==> src/rtl/alu_seq_if.sv <==
`default_nettype none
// ============================================================================
// alu_seq_if : operand/result handshake bundle between decode and alu_seq.
// Rev 1.0
// ============================================================================
interface alu_seq_if #(
    parameter int WIDTH = 8
) ();
    logic             in_valid;
    logic             in_ready;
    logic [2:0]       mode;
    logic [WIDTH-1:0] in1;
    logic [WIDTH-1:0] in2;
    logic             out_valid;
    logic             out_ready;
    logic [WIDTH-1:0] out;
    logic [WIDTH-1:0] out_hi;
    logic             flag_zero;
    logic             flag_carry;
    logic             flag_err;

    modport master (
        output in_valid, mode, in1, in2, out_ready,
        input  in_ready, out_valid, out, out_hi, flag_zero, flag_carry, flag_err
    );

    modport slave (
        input  in_valid, mode, in1, in2, out_ready,
        output in_ready, out_valid, out, out_hi, flag_zero, flag_carry, flag_err
    );
endinterface
`default_nettype wire

==> src/rtl/alu_seq.sv <==
`default_nettype none
// ============================================================================
// alu_seq : clocked ALU, valid/ready in and out, registered result and flags.
//           Macro ALU_MUL_EN adds a WIDTH-cycle shift-add multiplier on mode 110.
// Rev 1.0
// ============================================================================
module alu_seq #(
    parameter int WIDTH = 8
) (
    input  logic     clk,
    input  logic     reset_n,
    alu_seq_if.slave bus
);
    localparam int CNT_W = $clog2(WIDTH) + 1;

    localparam logic [1:0] C_IDLE = 2'd0;
    localparam logic [1:0] C_DONE = 2'd2;

    localparam logic [2:0] C_ADD = 3'd0;
    localparam logic [2:0] C_SUB = 3'd1;
    localparam logic [2:0] C_CMP = 3'd2;
    localparam logic [2:0] C_AND = 3'd3;
    localparam logic [2:0] C_OR  = 3'd4;
    localparam logic [2:0] C_XOR = 3'd5;

`ifdef ALU_MUL_EN
    localparam logic [1:0]       C_BUSY = 2'd1;
    localparam logic [2:0]       C_MUL  = 3'd6;
    localparam logic [CNT_W-1:0] C_LAST = CNT_W'(WIDTH - 1);
`endif

    logic [1:0]       state_q, state_d;
    logic [WIDTH-1:0] res_q, res_d;
    logic             zero_q, zero_d;
    logic             carry_q, carry_d;
    logic             err_q, err_d;

    logic             w_accept;
    logic             w_load_single;
    logic [WIDTH:0]   w_sum;
    logic [WIDTH:0]   w_diff;
    logic [WIDTH-1:0] w_res;
    logic             w_zero;
    logic             w_carry;
    logic             w_err;

    assign w_accept = bus.in_valid & (state_q == C_IDLE);
    assign w_sum    = {1'b0, bus.in1} + {1'b0, bus.in2};
    assign w_diff   = {1'b0, bus.in2} - {1'b0, bus.in1};

`ifdef ALU_MUL_EN
    logic [2*WIDTH-1:0] prod_q;
    logic [WIDTH-1:0]   mcand_q;
    logic [CNT_W-1:0]   cnt_q;
    logic [WIDTH-1:0]   hi_q, hi_d;
    logic [WIDTH-1:0]   w_addend;
    logic [WIDTH:0]     w_upper;
    logic [2*WIDTH-1:0] w_prod_step;
    logic               w_last;

    // Product register starts as {0, multiplier}; each step adds the
    // multiplicand into the upper half when the LSB is set, then shifts right.
    assign w_addend      = prod_q[0] ? mcand_q : '0;
    assign w_upper       = {1'b0, prod_q[2*WIDTH-1:WIDTH]} + {1'b0, w_addend};
    assign w_prod_step   = {w_upper, prod_q[WIDTH-1:1]};
    assign w_last        = (state_q == C_BUSY) && (cnt_q == C_LAST);
    assign w_load_single = w_accept & (bus.mode != C_MUL);

    always_ff @(posedge clk or negedge reset_n) begin
        if (!reset_n) begin
            prod_q  <= '0;
            mcand_q <= '0;
            cnt_q   <= '0;
            hi_q    <= '0;
        end else begin
            hi_q <= hi_d;
            if (w_accept) begin
                prod_q  <= {{WIDTH{1'b0}}, bus.in2};
                mcand_q <= bus.in1;
                cnt_q   <= '0;
            end else if (state_q == C_BUSY) begin
                prod_q  <= w_prod_step;
                cnt_q   <= cnt_q + CNT_W'(1);
            end
        end
    end

    assign bus.out_hi = hi_q;
`else
    assign w_load_single = w_accept;
    assign bus.out_hi    = '0;
`endif

    // Mode 110 lands in the default arm; with the multiplier enabled it is
    // never loaded from here because accept routes it to BUSY instead.
    always_comb begin
        w_res   = '0;
        w_zero  = 1'b0;
        w_carry = 1'b0;
        w_err   = 1'b0;
        case (bus.mode)
            C_ADD: begin
                w_res   = w_sum[WIDTH-1:0];
                w_carry = w_sum[WIDTH];
            end
            C_SUB: begin
                w_res   = w_diff[WIDTH-1:0];
                w_carry = w_diff[WIDTH];
            end
            C_CMP: begin
                w_zero  = (bus.in1 == bus.in2);
                w_carry = (bus.in1 < bus.in2);
            end
            C_AND:   w_res = bus.in1 & bus.in2;
            C_OR:    w_res = bus.in1 | bus.in2;
            C_XOR:   w_res = bus.in1 ^ bus.in2;
            default: w_err = 1'b1;
        endcase
        if (!w_err && (bus.mode != C_CMP)) begin
            w_zero = (w_res == '0);
        end
    end

    always_comb begin
        res_d   = res_q;
        zero_d  = zero_q;
        carry_d = carry_q;
        err_d   = err_q;
`ifdef ALU_MUL_EN
        hi_d    = hi_q;
`endif
        if (w_load_single) begin
            res_d   = w_res;
            zero_d  = w_zero;
            carry_d = w_carry;
            err_d   = w_err;
`ifdef ALU_MUL_EN
            hi_d    = '0;
        end else if (w_last) begin
            res_d   = w_prod_step[WIDTH-1:0];
            hi_d    = w_prod_step[2*WIDTH-1:WIDTH];
            zero_d  = (w_prod_step == '0);
            carry_d = |w_prod_step[2*WIDTH-1:WIDTH];
            err_d   = 1'b0;
`endif
        end
    end

    always_ff @(posedge clk or negedge reset_n) begin
        if (!reset_n) begin
            res_q   <= '0;
            zero_q  <= 1'b0;
            carry_q <= 1'b0;
            err_q   <= 1'b0;
        end else begin
            res_q   <= res_d;
            zero_q  <= zero_d;
            carry_q <= carry_d;
            err_q   <= err_d;
        end
    end

    always_ff @(posedge clk or negedge reset_n) begin
        if (!reset_n) begin
            state_q <= C_IDLE;
        end else begin
            state_q <= state_d;
        end
    end

    always_comb begin
        state_d = state_q;
        case (state_q)
            C_IDLE: begin
                if (bus.in_valid) begin
`ifdef ALU_MUL_EN
                    state_d = (bus.mode == C_MUL) ? C_BUSY : C_DONE;
`else
                    state_d = C_DONE;
`endif
                end
            end
`ifdef ALU_MUL_EN
            C_BUSY: begin
                if (cnt_q == C_LAST) begin
                    state_d = C_DONE;
                end
            end
`endif
            C_DONE: begin
                if (bus.out_ready) begin
                    state_d = C_IDLE;
                end
            end
            default: state_d = C_IDLE;
        endcase
    end

    always_comb begin
        bus.in_ready  = (state_q == C_IDLE);
        bus.out_valid = (state_q == C_DONE);
    end

    assign bus.out        = res_q;
    assign bus.flag_zero  = zero_q;
    assign bus.flag_carry = carry_q;
    assign bus.flag_err   = err_q;

endmodule
`default_nettype wire
==> src/flat_wrapper.sv <==
// flat-port wrapper written by rule: the top's interface ports become plain ports
module alu_seq_flat 
#(
    parameter int WIDTH = 8
)
  (clk, reset_n, bus_in_valid, bus_mode, bus_in1, bus_in2, bus_out_ready, bus_in_ready, bus_out_valid, bus_out, bus_out_hi, bus_flag_zero, bus_flag_carry, bus_flag_err);
  alu_seq_if #(.WIDTH(WIDTH)) bus_i ();
  input  logic clk;
  input  logic reset_n;
  input wire logic [$bits(bus_i.in_valid)-1:0] bus_in_valid;
  input wire logic [$bits(bus_i.mode)-1:0] bus_mode;
  input wire logic [$bits(bus_i.in1)-1:0] bus_in1;
  input wire logic [$bits(bus_i.in2)-1:0] bus_in2;
  input wire logic [$bits(bus_i.out_ready)-1:0] bus_out_ready;
  output wire logic [$bits(bus_i.in_ready)-1:0] bus_in_ready;
  output wire logic [$bits(bus_i.out_valid)-1:0] bus_out_valid;
  output wire logic [$bits(bus_i.out)-1:0] bus_out;
  output wire logic [$bits(bus_i.out_hi)-1:0] bus_out_hi;
  output wire logic [$bits(bus_i.flag_zero)-1:0] bus_flag_zero;
  output wire logic [$bits(bus_i.flag_carry)-1:0] bus_flag_carry;
  output wire logic [$bits(bus_i.flag_err)-1:0] bus_flag_err;
  assign bus_i.in_valid = bus_in_valid;
  assign bus_i.mode = bus_mode;
  assign bus_i.in1 = bus_in1;
  assign bus_i.in2 = bus_in2;
  assign bus_i.out_ready = bus_out_ready;
  assign bus_in_ready = bus_i.in_ready;
  assign bus_out_valid = bus_i.out_valid;
  assign bus_out = bus_i.out;
  assign bus_out_hi = bus_i.out_hi;
  assign bus_flag_zero = bus_i.flag_zero;
  assign bus_flag_carry = bus_i.flag_carry;
  assign bus_flag_err = bus_i.flag_err;
  alu_seq #(.WIDTH(WIDTH)) u_core (.clk(clk), .reset_n(reset_n), .bus(bus_i));
endmodule
==> config.mk <==
export PLATFORM = ihp-sg13g2
export DESIGN_NAME = alu_seq_flat
export DESIGN_NICKNAME = d
export VERILOG_FILES = /design/src/rtl/alu_seq_if.sv /design/src/rtl/alu_seq.sv /design/src/flat_wrapper.sv
export SDC_FILE = /design/constraint.sdc
export NUM_CORES = 1
export LEC_CHECK = 0
export BUFFER_PORTS_ARGS = -buffer_cell sg13g2_buf_1
export CAP_MARGIN = 20
export CELL_PAD_IN_SITES_DETAIL_PLACEMENT = 2
export CELL_PAD_IN_SITES_GLOBAL_PLACEMENT = 2
export CORE_AREA = 18 18 122 125
export DETAILED_ROUTE_END_ITERATION = 16
export DIE_AREA = 0 0 140 143
export MAX_ROUTING_LAYER = Metal4
export PLACE_DENSITY = 0.9
export SYNTH_ARGS = -nofsm -noshare
export SYNTH_HDL_FRONTEND = slang
export SYNTH_SLANG_ARGS = --single-unit
==> constraint.sdc <==
create_clock -name clk -period 2.1 [get_ports clk]
set_clock_uncertainty 0.15 [all_clocks]
set_input_delay 0.21 -clock clk [delete_from_list [all_inputs] [get_ports clk]]
set_output_delay 0.21 -clock clk [all_outputs]
set_load 0.03 [all_outputs]
After elaboration in Yosys (flattened, before gate mapping)

Index checks and enable logic that the tools add are counted.

Bits in registers: 13
Latch bits: 0
Output and inout port bits: 21
ROM bits: 0
Input bits: 23
Memories: 0
Memory bits (writable): 0

Reduce and logical (&&, ||, !) cells: 6
Mux-type cells: 8
Multipliers: 0
Div/mod/pow operators: 0
Shifts and indexed selects: 0
Eq/ne operators: 10
$lt $le $gt $ge: 1
Bitwise logic cells: 4
Add/sub/neg operators: 2

Operators by type and width:

| operator                                                        | number |
|---|---|
| 8-bit case mux with 5 select lines                              | 1 |
| 8-bit by 8-bit adder with 9-bit output                          | 1 |
| 8-bit by 8-bit subtractor with 9-bit output                     | 1 |
| 8-bit AND                                                       | 1 |
| 8-bit == test                                                   | 1 |
| 8-bit zero test                                                 | 1 |
| 8-bit less-than comparator                                      | 1 |
| 8-bit bitwise OR                                                | 1 |
| 8-bit XOR                                                       | 1 |
| 3-bit by 2-bit == test with 1-bit output, second input constant | 2 |
| 3-bit == test, second input constant                            | 2 |
| 6-bit OR reduction                                              | 1 |
| 2-bit two-way mux                                               | 2 |
| 2-bit != test, second input constant                            | 2 |
| 2-bit case mux with 2 select lines                              | 1 |
| 3-bit by 1-bit == test with 1-bit output, second input constant | 1 |
| 3-bit zero test                                                 | 1 |
| 1-bit two-way mux                                               | 3 |
| 3-bit by 2-bit != test with 1-bit output, second input constant | 1 |
| 1-bit case mux with 3 select lines                              | 1 |
| 2-bit == test, second input constant                            | 1 |
| 2-bit zero test                                                 | 1 |
| 2-bit AND reduction                                             | 1 |
| 1-bit AND                                                       | 1 |
| 1-bit logical AND                                               | 1 |

Depth between registers and ports, before layout

Word-level depth: 4
Gate-level depth with buffers: 10
Gate-level depth less buffers: 8

Worst setup path before layout

No wires, ideal clock.

Kind: in2reg
Start: input port bus_in2[2]
End: register u_core.zero_q (netlist: u_core.bus.flag_zero)
Stages on the path: 10
Buffers on the path: 2
Data required time: 1833 ps
Path slack: 495 ps
Arrival: 1338 ps
Library setup time: 117 ps
Cells stage by stage: buf_4 -> or2_2 -> and3_1 -> a221oi_1 -> buf_4 -> or3_2 -> and4_1 -> nand4_1 -> nor4_2 -> a21o_1

Word-level cells in the longest chain between the ends: 4
Elaborated cells on any way between the ends: 10

RTL lines:

| item                                                                      | RTL line           | text |
|---|---|---|
| start: declaration                                                        | flat_wrapper.sv:13 | `input wire logic [$bits(bus_i.in2)-1:0] bus_in2;` |
| 8-bit by 8-bit subtractor with 9-bit output, or another cell as far along | alu_seq.sv:49      | `assign w_diff = {1'b0, bus.in2} - {1'b0, bus.in1};` |
| 8-bit case mux with 5 select lines                                        | alu_seq.sv:101     | `case (bus.mode)` |
| 8-bit zero test                                                           | alu_seq.sv:120     | `w_zero = (w_res == '0);` |
| 1-bit two-way mux *                                                       | alu_seq.sv:119     | `if (!w_err && (bus.mode != C_CMP)) begin` |
| end signal: assignment                                                    | alu_seq.sv:157     | `zero_q <= zero_d;` |
| end: declaration                                                          | alu_seq.sv:34      | `logic zero_q, zero_d;` |

Mark *: on every way between the ends. The rest lies on a longest branch, timed or not.
A chain may end at the register's enable or synchronous reset.

Worst setup path in the final report

Start: input port bus_in1[0]
End: register u_core.zero_q (netlist: u_core.bus.flag_zero)

Word-level cells in the longest chain between the ends: 4
Elaborated cells on any way between the ends: 10

RTL lines:

| item                                                                      | RTL line           | text |
|---|---|---|
| start: declaration                                                        | flat_wrapper.sv:12 | `input wire logic [$bits(bus_i.in1)-1:0] bus_in1;` |
| 8-bit by 8-bit subtractor with 9-bit output, or another cell as far along | alu_seq.sv:49      |  |
| 8-bit case mux with 5 select lines                                        | alu_seq.sv:101     |  |
| 8-bit zero test                                                           | alu_seq.sv:120     |  |
| 1-bit two-way mux *                                                       | alu_seq.sv:119     |  |

Marked as above.

==> metrics.cfg <==
[timing]
fmaxAchievable_mhz=527.4
tightest_slew_ns=0.3254
setup_viol=0
rsz0062_at_grt=no
period_share_pct=90.29
fin_setup_tns_ns=0
max_slew_margin_pct=87.02
fin_crit_ns=1.896
finalHoldWorstSlack_ns=0.04154
drv_fanout=0
maxSlewViolCount=0
finalHoldViolations=0

[outcome]
status=finished clean

[pwr]
p_leak_nw=443.5
ir_worst_vdd_uv=3225
powerDensity_nw_per_um2=218.2

[synthesis]
yosys_warnings=1
synth_largest_area_cell=dfrbpq_1
synth_area_leaders=dfrbpq_1, o21ai_1, nand2_1, a21oi_1, a221oi_1
synth_ff_type=dfrbpq_1
syn_inst=312
ys_seq_area_share_pct=16.52
yosysMostFrequentCell=o21ai_1
yosys.area.top_type_share_pct=16.52
synth_cell_type_count=38
ys_ff_latch=12
syn_area_per_cell_sq_um=11.40
synthTopCellsByCount=o21ai_1, nand2_1, nor2_1
syn_area_sq_um=3558

[global_routing]
track_usage_pct=10.04
antenna_found_initial=0
grt_start_max_net_pins=9
grt_pass1_vias=2531
grt_pass1_wl_um=16760
overflow=0

[clocking]
cts_htree_levels=1
cts_sinks=12
cts_buffers=3
cts_resized=0
root_buffer=buf_4
cts_tree=done
hold_buffers=0
cts_buffer_depth=2
postCtsSetupBuffers=0
clkLatencyLatePin_ns=0.16
clk_pin_slew_ns=0.04

[place]
globalplace.congestion=0.6241
placement.io_buffers=35
post_dp_cell_area_sq_um=3732
dpl.hpwl_um=9125

[worst_setup_path]
cp-start-kind=input port
cp.arrival_ns=1.80
crit_fanout=8
crit_type=in -> reg
required_ns=2.00
crit_path_end_kind=flop

[die]
io_pins=44
core-area_sq_um=10970
start_util_pct=32.42
fp.dieArea_sq_um=20020
rows=28
tap_cells=0
die_h_um=143
die_x_um=140

[route]
wl_metal2_um=5591
dr_wl_metal4_um=378
vias=2404
viasPerCell=6.734
dr_wl_metal3_um=4499
drt_iter0_drc=137
wl_per_cell_um=29.32
dr.pass1.iters=4
ant_nets=0
wirelength_um=10470
drc=0

[cells_and_area]
area_growth_pct=6.119
antenna_cells=0
n_fill_cell=857
num-nets-final=382
final_layout_size_suffix_gt1_share_pct=3.361
fin_area_sq_um=3776

[job]
cap_violations=0

[worst_hold_path]
hold_path.class=in -> reg

==> final timing paths <==
| kind | startpoint | slack, ns | cells after the start | end |
|---|---|---|---|---|
| max | bus_in1[0] | 0.20 | 9 | u_core.bus.flag_zero$_DFFE_PN0P_ |
| min | bus_out_ready | 0.04 | 2 | u_core.state_q[1]$_DFFE_PN0P_ |
| max reg2reg | u_core.state_q[1]$_DFFE_PN0P_ | 0.83 | 6 | u_core.bus.flag_zero$_DFFE_PN0P_ |
| min reg2reg | u_core.bus.out[0]$_DFFE_PN0P_ | 0.13 | 2 | u_core.bus.out[0]$_DFFE_PN0P_ |
| max in group asynchronous | reset_n | 1.35 | 2 | u_core.state_q[1]$_DFFE_PN0P_ |
| min in group asynchronous | reset_n | 0.15 | 1 | u_core.bus.out[0]$_DFFE_PN0P_ |
==> per-stage QoR <==
step / power, mW / utilization, % / cells / setup slack (ns)
floorplan: 0.6334 / - / 319 / 0.4950
global placement: 0.7137 / 34.01 / 354 / 0.1435
detailed placement: 0.7330 / 34.01 / 354 / 0.04370
CTS: 0.8282 / 34.41 / 357 / 0.2183
global route: 0.8749 / 34.41 / 357 / 0.006643
finish: 0.8238 / 34.41 / 357 / 0.2039
==> worst max-delay path, cell delays in order <==
cell	delay (ns)
buf_1	0.11
a21o_1	0.19
a221oi_1	0.25
a21oi_1	0.13
and3_1	0.11
nor4_1	0.27
nand4_1	0.22
nor4_2	0.16
a21o_1	0.13
==> cell type report <==
cell class,instances,area [sq um],area share (%)
sequential,12,587.9,15.57
tie,8,58.06,1.538
clock buffer,3,43.55,1.153
inverter,20,110.7,2.931
timing repair buffer,65,471.7,12.49
multi-input combinational,249,2504,66.31
==> cells by family after synthesis <==
family | share of synthesized area (%)
AND/OR/NAND/NOR | 40.54
AO/OA/AOI/OAI | 24.21
buffers and inverters | 12.90
flip-flops | 16.52
XOR/XNOR | 2.448
multiplexers | 3.162
other | 0.2040
==> sequential cells by signal, indices dropped and copies added, names as in the netlist <==
name                   count
u_core.bus.out             8
u_core.bus.flag_carry      1
u_core.bus.flag_err        1
u_core.bus.flag_zero       1
u_core.state_q             1
==> where the power goes <==
part	switching, mW	internal [mW]	total (mW)
registers	0.0148	0.370	0.385
logic	0.230	0.114	0.344
clock network	0.0423	0.0524	0.0951
==> placed cells by master, fill, tap and decap left out, types with 10 or more instances in the layout <==
master	n
buf_1	65
nor2_1	25
nand2_1	29
a22oi_1	10
nor2b_1	14
a221oi_1	13
a21oi_1	21
nor3_1	10
inv_1	19
dfrbpq_1	12
o21ai_1	30
nand2b_1	17
==> layer usage <==
| metal | global-route usage [%] | share of wire [%] | up-vias |
|---|---|---|---|
| Metal1 | - | - | 1191 |
| Metal2 | 19.64 | 53 | 1156 |
| Metal3 | 10.37 | 43 | 57 |
| Metal4 | 0 | 3.6 | 0 |
| Metal5 | - | 0 | - |
No activity file was read; power rests on OpenSTA's default activity.
